--- config.mk ---
export PLATFORM = ihp-sg13g2
export DESIGN_NAME = lsu_mem_ctrl
export DESIGN_NICKNAME = d
export VERILOG_FILES = /design/src/rtl/lsu_mem_ctrl.sv
export SDC_FILE = /design/constraint.sdc
export NUM_CORES = 1
export LEC_CHECK = 0
export ABC_AREA = 1
export BUFFER_PORTS_ARGS = -buffer_cell sg13g2_buf_2
export CORE_ASPECT_RATIO = 2
export CORE_UTILIZATION = 55
export CTS_CLUSTER_SIZE = 7
export DETAILED_ROUTE_END_ITERATION = 10
export PLACE_DENSITY = 0.87
export REMOVE_ABC_BUFFERS = 1
export SLEW_MARGIN = 20
export SYNTH_ARGS = -nofsm -noshare
export SYNTH_HDL_FRONTEND = slang
export SYNTH_SLANG_ARGS = --single-unit
export TNS_END_PERCENT = 10
--- constraint.sdc ---
create_clock -name clk -period 1.47 [get_ports clk]
set_input_delay 0.441 -clock clk [delete_from_list [all_inputs] [get_ports clk]]
set_output_delay 0.441 -clock clk [all_outputs]
set_load 0.01 [all_outputs]
--- src/rtl/lsu_mem_ctrl.sv ---
// lsu_mem_ctrl: byte-addressed load/store unit in front of a word-only memory (optional range check: LSU_RANGE_CHECK_EN)
module lsu_mem_ctrl #(
  parameter int DEPTH = 101
) (
  input  logic        clk,
  input  logic        rst,
  input  logic        req_valid_i,
  output logic        req_ready_o,
  input  logic [2:0]  req_op_i,
  input  logic [31:0] req_addr_i,
  input  logic [31:0] req_wdata_i,
  output logic        rsp_valid_o,
  output logic [31:0] rsp_rdata_o,
  output logic        rsp_err_o,
  output logic [31:0] mem_ad_o,
  output logic [31:0] mem_wr_o,
  output logic        mem_we_o,
  output logic        mem_re_o,
  input  logic [31:0] mem_rd_i
);
  typedef enum logic [1:0] {IDLE, READ, WRITE, RESP} state_t;
  localparam logic [2:0] LW = 3'd0, LB = 3'd1, LBU = 3'd2, LH = 3'd3, LHU = 3'd4, SW = 3'd5, SB = 3'd6, SH = 3'd7;
`ifdef LSU_RANGE_CHECK_EN
  localparam bit RANGE_CHK = 1'b1;
`else
  localparam bit RANGE_CHK = 1'b0;
`endif
  state_t      state_q, state_d;
  logic [2:0]  op_q, op_d;
  logic [1:0]  lane_q, lane_d;
  logic [15:0] wdata_q, wdata_d;
  logic [31:0] rdata_q, rdata_d, ad_q, ad_d, wr_q, wr_d;
  logic        err_q, err_d, rsp_valid_q, we_q, re_q;
  logic [31:0] idx, ld_v, st_v;
  logic        mis, oor, acc_err;
  logic [4:0]  sh_b, sh_h;
  logic [7:0]  byte_v;
  logic [15:0] half_v;
  // Accept-time checks plus load extraction and store merge on the word just read
  always_comb begin
    idx = {2'b00, req_addr_i[31:2]};
    mis = (req_op_i == LW || req_op_i == SW) ? |req_addr_i[1:0] :
          (req_op_i == LH || req_op_i == LHU || req_op_i == SH) ? req_addr_i[0] : 1'b0;
    oor = RANGE_CHK && (idx >= 32'(DEPTH));
    acc_err = mis || oor;
    sh_b = {lane_q, 3'b000};
    sh_h = {lane_q[1], 4'b0000};
    byte_v = 8'(mem_rd_i >> sh_b);
    half_v = lane_q[1] ? mem_rd_i[31:16] : mem_rd_i[15:0];
    ld_v = op_q == LB  ? {{24{byte_v[7]}}, byte_v} :
           op_q == LBU ? {24'b0, byte_v} :
           op_q == LH  ? {{16{half_v[15]}}, half_v} :
           op_q == LHU ? {16'b0, half_v} : mem_rd_i;
    st_v = op_q == SB ? (mem_rd_i & ~(32'hFF << sh_b)) | ({24'b0, wdata_q[7:0]} << sh_b) :
                        (mem_rd_i & ~(32'hFFFF << sh_h)) | ({16'b0, wdata_q} << sh_h);
  end
  // Next-state and next values of the registered memory/response outputs
  always_comb begin
    state_d = state_q;
    op_d = op_q;
    lane_d = lane_q;
    wdata_d = wdata_q;
    rdata_d = rdata_q;
    err_d = err_q;
    ad_d = ad_q;
    wr_d = wr_q;
    case (state_q)
      IDLE: if (req_valid_i) begin
        op_d = req_op_i;
        lane_d = req_addr_i[1:0];
        wdata_d = req_wdata_i[15:0];
        rdata_d = '0;
        err_d = acc_err;
        state_d = acc_err ? RESP : req_op_i == SW ? WRITE : READ;
        ad_d = acc_err ? ad_q : idx;
        wr_d = (!acc_err && req_op_i == SW) ? req_wdata_i : wr_q;
      end
      READ: begin
        state_d = op_q >= SW ? WRITE : RESP;
        rdata_d = op_q >= SW ? '0 : ld_v;
        wr_d = op_q >= SW ? st_v : wr_q;
      end
      WRITE: state_d = RESP;
      default: state_d = IDLE;
    endcase
  end
  // State and all memory-facing strobes are flops so the memory never sees glitches
  always_ff @(posedge clk) begin
    if (rst) begin
      state_q <= IDLE;
      op_q <= LW;
      lane_q <= '0;
      wdata_q <= '0;
      rdata_q <= '0;
      err_q <= 1'b0;
      ad_q <= '0;
      wr_q <= '0;
      rsp_valid_q <= 1'b0;
      we_q <= 1'b0;
      re_q <= 1'b0;
    end else begin
      state_q <= state_d;
      op_q <= op_d;
      lane_q <= lane_d;
      wdata_q <= wdata_d;
      rdata_q <= rdata_d;
      err_q <= err_d;
      ad_q <= ad_d;
      wr_q <= wr_d;
      rsp_valid_q <= state_d == RESP;
      we_q <= state_d == WRITE;
      re_q <= state_d == READ;
    end
  end
  assign req_ready_o = state_q == IDLE;
  assign rsp_valid_o = rsp_valid_q;
  assign rsp_rdata_o = rdata_q;
  assign rsp_err_o = err_q;
  assign mem_ad_o = ad_q;
  assign mem_wr_o = wr_q;
  assign mem_we_o = we_q;
  assign mem_re_o = re_q;
endmodule

==> Yosys cells after proc, flatten, opt, wreduce, memory -nomap -nowiden <==
Index checks and enable logic that the tools add are counted.
{ "totals": {"reg_bits": 121, "input_bits": 102, "out_inout_bits": 101} }
{ "op_classes": {"order_cmp": 1, "n_eq_ne": 17, "n_shift": 5, "n_mux": 20, "bitwise": 7, "n_reduce_logical": 13} }
{ "ops": {"columns": ["op", "count"], "rows": [
  ["2-to-1 mux 32 bit", 10],
  ["case mux 32 bit (2 select lines)", 2],
  ["AND 32 bit", 2],
  ["NOT 32 bit", 2],
  ["OR 32 bit", 2],
  ["<< shifter 16 x 5 -> 32 bit", 1],
  ["<< shifter 16 x 5 -> 32 bit (first input constant)", 1],
  ["<< shifter 8 x 5 -> 32 bit", 1],
  ["<< shifter 8 x 5 -> 32 bit (first input constant)", 1],
  ["right shift 32 x 5 -> 8 bit", 1],
  ["2-to-1 mux 16 bit", 1],
  ["== test 3 bit (second input constant)", 5],
  ["== test 3 x 2 -> 1 bit (second input constant)", 3],
  ["== test 2 bit (second input constant)", 3],
  ["2-to-1 mux 2 bit", 3],
  ["case mux 2 bit (3 select lines)", 1],
  ["== test 2 x 1 -> 1 bit (second input constant)", 2],
  ["inequality test 2 bit (second input constant)", 2],
  ["AND reduction 2 bit", 2],
  ["AND reduction 4 bit", 1],
  ["== test 3 x 1 -> 1 bit (second input constant)", 1],
  [">= comparator 3 bit (second input constant)", 1],
  ["zero test 3 bit", 1],
  ["logical OR 1 bit", 3],
  ["9 further kinds", 11]
]} }

==> Depth between registers and ports, before layout <==
Gate-level depths: netlist of the first run.
{ "logic_depth": {"word_depth": 10, "mapped_depth": 14} }

==> Worst setup path after synthesis of the first run <==
OpenSTA, ideal clock, no wires.
{ "synth_path": {"path_type": "input -> register", "startpoint": "in req_op_i[1]", "endpoint": "reg wr_q[13], in the netlist mem_wr_o[13]", "setup_time_ns": 0.119, "t_arrival_ns": 1.207, "t_required_ns": 1.351, "slack_ns": 0.144, "stages": 10, "n_path_buf": 2, "cell_sequence": "inv_2 -> nand3_1 -> nor2_2 -> nor2_2 -> nor3_2 -> nand3_1 -> buf_4 -> buf_16 -> nand2b_2 -> nor2b_2"} }
{ "synth_between": {"elab_chain_cells": 9, "elab_cells_between_ends": 14} }
{ "synth_lines": {"columns": ["item", "line_no", "text"], "rows": [
  ["from (decl)", "9", "input logic [2:0] req_op_i,"],
  ["== test 3 x 2 -> 1 bit or == test 3 bit (tied branches)", "43", "(req_op_i == LH || req_op_i == LHU || req_op_i == SH) ? req_addr_i[0] : 1'b0;"],
  ["logical OR 1 bit (2 in a row)", "43", null],
  ["2-to-1 mux 1 bit", "43", null],
  ["2-to-1 mux 1 bit", "42", "mis = (req_op_i == LW || req_op_i == SW) ? |req_addr_i[1:0] :"],
  ["zero test 1 bit", "76", "wr_d = (!acc_err && req_op_i == SW) ? req_wdata_i : wr_q;"],
  ["logical AND 1 bit *", "76", null],
  ["inequality test 2 x 1 -> 1 bit (no source line) *", null, null],
  ["AND reduction 4 bit (no source line) *", null, null],
  ["to (signal assigned)", "109", "wr_q <= wr_d;"],
  ["to (decl)", "32", "logic [31:0] rdata_q, rdata_d, ad_q, ad_d, wr_q, wr_d;"]
]} }
Every way passes the cells marked *; elsewhere a longest branch is shown, timed or not.
A chain may end at the register's enable or synchronous reset.

==> Worst setup path in the final report of the first run <==
{ "layout_path": {"startpoint": "reg op_q[0]", "endpoint": "reg rdata_q[27], in the netlist rsp_rdata_o[27]"} }
{ "layout_between": {"elab_chain_cells": 7, "elab_cells_between_ends": 11} }
{ "layout_lines": {"columns": ["item", "line_no", "text"], "rows": [
  ["from (decl)", "29", "logic [2:0] op_q, op_d;"],
  ["from (signal assigned)", "103", "op_q <= op_d;"],
  ["== test 3 bit", "53", "op_q == LHU ? {16'b0, half_v} : mem_rd_i;"],
  ["2-to-1 mux 32 bit", "53", null],
  ["2-to-1 mux 32 bit", "52", "op_q == LH ? {{16{half_v[15]}}, half_v} :"],
  ["2-to-1 mux 32 bit", "51", "op_q == LBU ? {24'b0, byte_v} :"],
  ["2-to-1 mux 32 bit", "50", "ld_v = op_q == LB ? {{24{byte_v[7]}}, byte_v} :"],
  ["2-to-1 mux 32 bit *", "80", "rdata_d = op_q >= SW ? '0 : ld_v;"],
  ["case mux 32 bit (2 select lines) *", "67", "case (state_q)"],
  ["to (signal assigned)", "106", "rdata_q <= rdata_d;"],
  ["to (decl)", "32", null]
]} }
Marks and branches as above.

==> impl_metrics.yaml, run 1 <==
placement:
  dp_hpwl_mm: 26.81
  gp_congestion: 0.5887
  portBuffers: 200
  dp.cells: 1323
synthesis:
  synth-seq-cells: 121
  synth_largest_area_cell: "dfrbpq_1"
  synth.top_cell.area_share: 0.4441
  synth_cells: 945
  yosysWarnings: 1
  ys_top_cells_by_area: "dfrbpq_1 (44%), nand2_1 (12%), a21oi_1 (9.6%), nand2b_1 (4.6%), o21ai_1 (3.9%)"
  yosys.cell_types.count: 29
  syn_area_per_cell_sq_um: 14.12
  synth_seq_area_share: 0.4441
  synth_area_sq_um: 13350
routing:
  remaining_drc_errors: 0
  vias: 7536
  drt_iter0_markers: 680
  wire_per_inst_um: 24.02
  viasPerCell: 5.465
  ant_nets: 0
  dr.pass1.iters: 5
  wirelength_mm: 33.13
layout:
  syn_to_final_growth_pct: 34.15
  fin_util: 0.7593
  drive_gt1_frac: 0.2821
  seqCellArea_sq_um: 5928
  num_antenna_cells: 0
  fin_cells: 1379
  multi_input_area_sq_um: 6131
  nets: 1476
  n_fill_cell: 1114
worst_hold_path:
  hold_class: "in2reg"
floorplan:
  die-area_sq_um: 37060
  io_pins: 203
  core-area_sq_um: 23580
  nWellTaps: 0
  start_util: 0.5660
  row_count: 57
  die_x_um: 145.2
  die_h_um: 255.3
pwr:
  p_comb_frac: 0.205
  p_leak_nw: 479.9
  sw_frac_of_total: 0.2335
  pwr-share-clk: 0.368
  peakVddDrop_mv: 10.99
  p_per_area_nw_per_um2: 687.5
  p_int_mw: 9.435
  p_seq_frac: 0.426
  switchingPower_mw: 2.874
timing:
  setup_viol: 0
  slew_viol_final: 0
  tns_ps: 0
  rsz0062_at_grt: "no"
  period_minus_slack_ps: 1321
  drv_fanout: 1
  hold_violations: 0
  fmax_mhz: 756.8
  skew_ps: 4.099
  finalCritPeriodShare: 0.8989
  tightest_slew_ps: 298.5
  slew_headroom: 0.8809
setup_path:
  startpoint_type: "flop"
  cp_max_fo: 8
  worstPathRequired_ps: 1700
  worstSetupPathType: "reg2reg"
  cp.arrival_ps: 1550
  endpoint_kind: "flop"
global_routing:
  grt_pass1_vias: 7348
  overflow: 0
  grt_pass1_wl_mm: 50.69
  grt_max_degree: 17
  grtUsageTotal: 0.1218
  antenna_found_initial: 0
clocking:
  cts_hold_buf: 0
  clockBufferDepth: 3
  clk_latency_ps: 360
  path_clk_slew_ps: 30
  post-cts-setup-buffer-count: 0
  cts_tree: "built"
  numCtsBuffers: 49
  cts-root-buf: "buf_8"
  cts_max_level: 5
  clock_sinks: 121
run_status:
  violations: "fanout limit"
  outcome: "finished, violations left"
job:
  cap_violations: 0
## through the flow
stage,power [mW],setup slack (ps),area (sq um),hold WS [ps]
6_report,12.31,148.6,17900,274.7
5_1_grt,12.80,28.54,17900,260.3
4_1_cts,12.33,124.3,17900,257.0
3_5_place_dp,7.763,-120.8,16360,277.5
3_3_place_gp,7.698,-15.24,16360,273.8
2_1_floorplan,6.710,-1195,13340,267.4
## timing repair
item,in CTS,in global routing
hold endpoints to repair,0,0
endpoints found under the setup margin,0,3
resized for setup,0,1
## synth_stat cells, drive strengths merged
| cell | instances |
|---|---|
| o21ai | 57 |
| buf | 68 |
| a22oi | 14 |
| and2 | 1 |
| inv | 70 |
| nand4 | 7 |
| dfrbpq | 121 |
| nor2 | 21 |
| tielo | 1 |
| a21oi | 145 |
| nor2b | 46 |
| nor3 | 2 |
| nand2 | 251 |
| xnor2 | 1 |
| nand3 | 47 |
| tiehi | 1 |
| nand2b | 92 |
## layout by cell type (no fill, tap or decap), types with 16 or more instances in the layout
cell,instances
a21oi_1,141
buf_1,78
buf_16,16
buf_2,225
buf_8,43
dfrbpq_1,121
inv_1,72
nand2_1,227
nand2_2,24
nand2b_1,67
nand2b_2,25
nand3_1,47
nor2b_1,24
nor2b_2,22
o21ai_1,57
tiehi,121
## critical path, cell delays in order, from the launching register on
cell,delay (ps)
dfrbpq_1,210
inv_2,70
nand2_2,90
a21oi_1,140
buf_2,160
buf_1,190
buf_2,170
nand2_1,80
a21oi_1,90
## final timing paths
path / start / endpoint / slack (ps) / depth (start not counted)
hold reg to reg: mem_ad_o[26]$_SDFFE_PP0P_ / mem_ad_o[26]$_SDFFE_PP0P_ / 280 / 2
hold / removal: req_wdata_i[9] / wdata_q[9]$_SDFFE_PP0P_ / 270 / 3
setup / recovery: op_q[0]$_SDFFE_PP0P_ / rsp_rdata_o[27]$_SDFFE_PP0P_ / 150 / 8
setup reg to reg: op_q[0]$_SDFFE_PP0P_ / rsp_rdata_o[27]$_SDFFE_PP0P_ / 150 / 8
## metal layers
layer | wire length, um | track usage
Metal2 | 17040 | 0.3286
Metal5 | 16 | 0
Metal3 | 13160 | 0.1654
Metal4 | 2910 | 0.01547
## area by class of cell
cell class                      instances  share of cell area
Timing Repair Buffer                  325              0.1685
Clock inverter                          7            0.002128
Clock buffer                           49             0.08401
Multi-Input combinational cell        684              0.3424
Tie cell                              123             0.04986
Sequential cell                       121              0.3311
Inverter                               70             0.02199
## registers in the layout, summed over array words and instances, names as in the netlist
signal and flops:
mem_wr_o 32, rsp_err_o 1, state_q 2, lane_q 2, op_q 3, wdata_q 16
rsp_valid_o 1, mem_re_o 1, rsp_rdata_o 32, mem_we_o 1, mem_ad_o 30
## power groups by stage
stage          Sequential (mW)  Combinational [mW]  Clock [mW]
5_1_grt                   5.28                2.79        4.73
3_3_place_gp              5.27                2.43           0
2_1_floorplan             5.33                1.38           0
6_report                  5.25                2.53        4.53
3_5_place_dp              5.28                2.48           0
4_1_cts                   5.25                2.51        4.56
## cells by family after synthesis
family,after synthesis,synth area share
XOR/XNOR,1,0.001088
flip-flops,121,0.4441
buffers and inverters,138,0.09544
other,2,0.001088
AND/OR/NAND/NOR,467,0.3079
AO/OA/AOI/OAI,216,0.1503
Power figures use the tool's default switching activity.
==> run 2: changes to the inputs <==
Settings changed: CELL_PAD_IN_SITES_DETAIL_PLACEMENT from default to 1, CELL_PAD_IN_SITES_GLOBAL_PLACEMENT from default to 1, CORE_UTILIZATION 55 to 42.
==> run 2 against run 1 <==
Against the previous run:
- the run still ends with fanout limit unresolved
- non-clock buffer count grew 15
- global-route usage is 0.54 points lower
- register-to-register slack lost 20 ps
- critical path type unchanged
- critical endpoint is now rsp_rdata_o[22]$_SDFFE_PP0P_
==> impl_metrics.yaml, run 2 (synthesized netlist as in run 1, its figures left out) <==
run_status:
  outcome: "finished, violations left"
  violations: "fanout limit"
pwr:
  sw_frac_of_total: 0.2417
  p_comb_frac: 0.219
  p_int_mw: 9.559
  p_leak_nw: 794.3
  pwr-share-clk: 0.364
  switchingPower_mw: 3.047
  peakVddDrop_mv: 35.12
  p_per_area_nw_per_um2: 691.4
  power.total_mw: 12.61
  p_seq_frac: 0.417
routing:
  viasPerCell: 5.582
  wire_per_inst_um: 28.57
  dr.pass1.iters: 4
  wirelength_mm: 39.83
  ant_nets: 0
  remaining_drc_errors: 0
  drt_iter0_markers: 589
  vias: 7781
floorplan:
  die_x_um: 161.1
  die_h_um: 287.1
  nWellTaps: 0
  start_util: 0.4254
  die-area_sq_um: 46240
  io_pins: 203
  row_count: 66
  core-area_sq_um: 31370
clocking:
  path_clk_slew_ps: 20
  cts_max_level: 5
  post-cts-setup-buffer-count: 0
  clockBufferDepth: 3
  clock_sinks: 121
  cts_tree: "built"
  numCtsBuffers: 49
  cts-root-buf: "buf_8"
  clk_latency_ps: 370
timing:
  finalCritPeriodShare: 0.9118
  hold_violations: 0
  fmax_mhz: 746.1
  skew_ps: 8.051
  setup_viol: 0
  slew_viol_final: 0
  slew_headroom: 0.9005
  period_minus_slack_ps: 1340
  tightest_slew_ps: 249.6
  rsz0062_at_grt: "no"
  drv_fanout: 1
placement:
  dp_hpwl_mm: 31.07
  portBuffers: 200
  placed_cell_area_sq_um: 16690
  gp_congestion: 0.5160
layout:
  seqCellArea_sq_um: 5928
  postLayoutCellArea_sq_um: 18230
  syn_to_final_growth_pct: 36.62
  nets: 1491
  num_antenna_cells: 0
  n_fill_cell: 2263
  final_common_cell: "nand2_1"
  final_cell_mix: "nand2_1 (227), buf_2 (224), a21oi_1 (141)"
  drive_gt1_frac: 0.2862
  multi_input_area_sq_um: 6131
setup_path:
  r2r-start: "op_q[2]$_SDFFE_PP0P_"
  endpoint_kind: "flop"
  cp_max_fo: 8
  worstPathRequired_ps: 1710
  cp.arrival_ps: 1580
  r2r-end: "rsp_rdata_o[22]$_SDFFE_PP0P_"
  reg2reg_slack_ps: 130
  startpoint_type: "flop"
  reg2reg_depth: 9
  worstSetupPathType: "reg2reg"
global_routing:
  grt_pass1_wl_mm: 59.57
  antenna_found_initial: 0
  grt_max_degree: 17
  overflow: 0
  grt_pass1_vias: 7922
  grtUsageTotal: 0.1164
worst_hold_path:
  min_to: "rsp_rdata_o[13]$_SDFFE_PP0P_"
  hp-start: "rst"
  hold_class: "in2reg"
  hold_depth: 2
job:
  cap_violations: 0
## run 2: cell count changes in the layout (fill, tap and decap cells not counted), sizes merged
cell  before  now
buf      374  389
## run 2: what timing repair did
action / in CTS / in global routing
endpoints found under the setup margin: 0 / 4
resized for setup: 0 / 2
hold buffers: 0 / 0
## run 2: per-stage QoR
stage               setup TNS (ps)  instances  worst slack, ps  hold slack, ps    util
floorplan                   -74840        998            -1195           267.4       -
global placement             -1559       1338           -66.45           274.0  0.5319
detailed placement           -4628       1338           -129.8           277.0  0.5319
CTS                              0       1394            94.19           235.0  0.5811
global route                     0       1394            1.570           237.6  0.5812
finish                           0       1394            129.6           263.6  0.5812
## run 2: worst max path at each step
stage	end	slack, ps	from	cells after the start
3_3_place_gp	mem_wr_o[12]$_SDFFE_PP0P_	-70	req_op_i[1]	13
3_5_place_dp	mem_wr_o[5]$_SDFFE_PP0P_	-130	req_op_i[1]	12
2_1_floorplan	mem_wr_o[0]$_SDFFE_PP0P_	-1190	state_q[1]$_SDFF_PP0_	8
4_1_cts	mem_wr_o[20]$_SDFFE_PP0P_	90	state_q[1]$_SDFF_PP0_	10
6_report	rsp_rdata_o[22]$_SDFFE_PP0P_	130	op_q[2]$_SDFFE_PP0P_	9
5_1_grt	mem_wr_o[5]$_SDFFE_PP0P_	2	op_q[1]$_SDFFE_PP0P_	10
## run 2: routing by layer
layer / vias up / wire length, um / global-route usage
Metal1: 3918 / - / -
Metal2: 3562 / 22420 / 0.3320
Metal3: 298 / 14900 / 0.1508
Metal4: 3 / 2485 / 0.005092
Metal5: - / 18 / 0
## run 2: power by group through the flow
stage / Combinational (mW) / Clock (mW) / Sequential [mW]
finish: 2.76 / 4.59 / 5.26
global route: 3.03 / 4.81 / 5.30
CTS: 2.75 / 4.61 / 5.27
detailed placement: 2.70 / 0 / 5.29
global placement: 2.62 / 0 / 5.28
floorplan: 1.38 / 0 / 5.33
## run 2: cell type report
cell class                      count  area share
Multi-Input combinational cell    684      0.3362
Sequential cell                   121      0.3251
Timing Repair Buffer              340      0.1836
Clock buffer                       49     0.08249
Tie cell                          123     0.04896
Inverter                           70     0.02159
Clock inverter                      7    0.002090
## run 2: critical path: stages, from the launching register on
cell      delay, ps
dfrbpq_1        230
inv_1            70
nand2_1         120
nor2b_1         240
buf_2           210
buf_8           110
a21oi_1          30
nand2b_1         90
nand2_1          50
a21oi_1          80
==> run 3: changes to the inputs <==
Settings changed: PLACE_DENSITY 0.87 to 0.83.
Clock period 1.47 ns to 1.31 ns, I/O delays scaled along.
==> run 3 against run 2 <==
Against the previous run:
- the flow still finishes with violations (fanout limit)
- clock skew down 0.75 ps
- first-iteration DRC count decreased by 28%
- die area unchanged
- hold slack worse by 34 ps
- final area rose by 0.68%
- global-route usage fell by 0.54 points
- clock power grew 12%
- maximum frequency increased by 9.0%
- critical endpoint is now mem_wr_o[20]$_SDFFE_PP0P_
- largest power group unchanged
- highest routed layer is now Metal4
==> impl_metrics.yaml, run 3 (synthesized netlist as in run 1, its figures left out) <==
pwr:
  p_seq_frac: 0.417
  p_int_mw: 10.73
  sw_frac_of_total: 0.2400
  pwr-share-clk: 0.365
  p_comb_frac: 0.218
  p_per_area_nw_per_um2: 769.4
  power.total_mw: 14.12
  switchingPower_mw: 3.390
  p_leak_nw: 778.2
  peakVddDrop_mv: 14.28
global_routing:
  grt_max_degree: 17
  overflow: 0
  grtUsageTotal: 0.1110
  grt_pass1_vias: 7831
  antenna_found_initial: 0
  grt_pass1_wl_mm: 57.19
clocking:
  numCtsBuffers: 49
  clock_sinks: 121
  clk_latency_ps: 370
  clockBufferDepth: 3
  cts-root-buf: "buf_8"
  cts_max_level: 5
  cts_tree: "built"
  path_clk_slew_ps: 30
timing:
  slew_headroom: 0.9194
  period_minus_slack_ps: 1229
  hold_violations: 0
  rsz0062_at_grt: "yes"
  slew_viol_final: 0
  finalCritPeriodShare: 0.9383
  tightest_slew_ps: 202.2
  skew_ps: 7.305
  fmax_mhz: 813.5
  drv_fanout: 1
  setup_viol: 0
floorplan:
  nWellTaps: 0
  die_h_um: 287.1
  die_x_um: 161.1
  row_count: 66
  die-area_sq_um: 46240
  io_pins: 203
  core-area_sq_um: 31370
  start_util: 0.4254
layout:
  final_cell_mix: "nand2_1 (225), buf_2 (221), a21oi_1 (139)"
  nets: 1504
  syn_to_final_growth_pct: 37.55
  drive_gt1_frac: 0.2914
  fin_cells: 1407
  final_common_cell: "nand2_1"
  n_fill_cell: 2298
  num_antenna_cells: 0
setup_path:
  critPathTopFamily: "simple AND/OR/NAND/NOR gates"
  endpoint_kind: "flop"
  crit_buf_inv: 3
  cp.arrival_ps: 1480
  cp_cell_sequence: "inv_2 -> nand3_1 -> buf_4 -> nor2_2 -> nor2_2 -> buf_1 -> a21oi_1 -> a21oi_1 -> nand2_1 -> nor2b_2"
  worstSetupPathType: "reg2reg"
  slowest_stage: "dfrbpq_1"
  startpoint_type: "flop"
  cp_slowest_stage_delay_ps: 210
  cp_max_fo: 7
  worstPathRequired_ps: 1560
job:
  cap_violations: 0
worst_hold_path:
  hold_class: "in2reg"
run_status:
  outcome: "finished, violations left"
  violations: "fanout limit"
placement:
  portBuffers: 200
  dp.cells: 1346
  gp_congestion: 0.5151
  dp_hpwl_mm: 30.62
routing:
  wire_per_inst_um: 27.03
  ant_nets: 0
  viasPerCell: 5.465
  vias: 7689
  dr.pass1.iters: 4
  remaining_drc_errors: 0
  drt_iter0_markers: 422
  wirelength_mm: 38.03
run 3: path summary, 6_finish.rpt:
kind / start / to / slack [ps] / depth (start not counted)
max reg2reg: op_q[0]$_SDFFE_PP0P_ / mem_wr_o[20]$_SDFFE_PP0P_ / 80 / 10
min: rst / rsp_rdata_o[7]$_SDFFE_PP0P_ / 230 / 2
max: op_q[0]$_SDFFE_PP0P_ / mem_wr_o[20]$_SDFFE_PP0P_ / 80 / 10
min reg2reg: mem_ad_o[7]$_SDFFE_PP0P_ / mem_ad_o[7]$_SDFFE_PP0P_ / 280 / 2
run 3: what timing repair did:
item | 4_1_cts | 5_1_grt
hold buffers | 0 | 0
setup buffers | 0 | 5
setup endpoints to repair | 1 | 63
gates resized for setup | 1 | 16
pin swaps | 0 | 7
run 3: power by group through the flow:
stage	Clock (mW)	Sequential, mW	Combinational [mW]
after floorplan	0	5.98	1.55
after global placement	0	5.91	2.94
after detailed placement	0	5.92	3.03
after CTS	5.20	5.89	3.07
after global routing	5.42	5.93	3.40
final	5.15	5.89	3.08
run 3: per-stage QoR:
step / util / hold slack [ps] / setup WS (ps) / instance area (sq um) / TNS, ps
4_1_cts: 0.5818 / 186.0 / 14.74 / 18250 / 0
2_1_floorplan: - / 267.4 / -1355 / 13340 / -91650
3_3_place_gp: 0.5326 / 273.9 / -184.1 / 16710 / -10450
5_1_grt: 0.5851 / 195.0 / -27.02 / 18360 / -37.15
6_report: 0.5851 / 229.5 / 80.79 / 18360 / 0
3_5_place_dp: 0.5326 / 278.6 / -263.2 / 16710 / -14550
run 3: cell type report:
type	count	area, sq um	share of cell area
multi-input combinational	684	6156	0.3353
tie	123	892.7	0.04863
timing repair buffer	353	3436	0.1872
clock buffer	49	1504	0.08193
sequential	121	5933	0.3232
inverter	70	397.4	0.02164
clock inverter	7	38.10	0.002076
run 3: routing by layer:
layer / vias up / routed length, um / GRT usage
Metal5: - / 0 / 0
Metal4: 0 / 1752 / 0.003231
Metal2: 3523 / 21300 / 0.3085
Metal3: 223 / 14980 / 0.1514
Metal1: 3943 / - / -
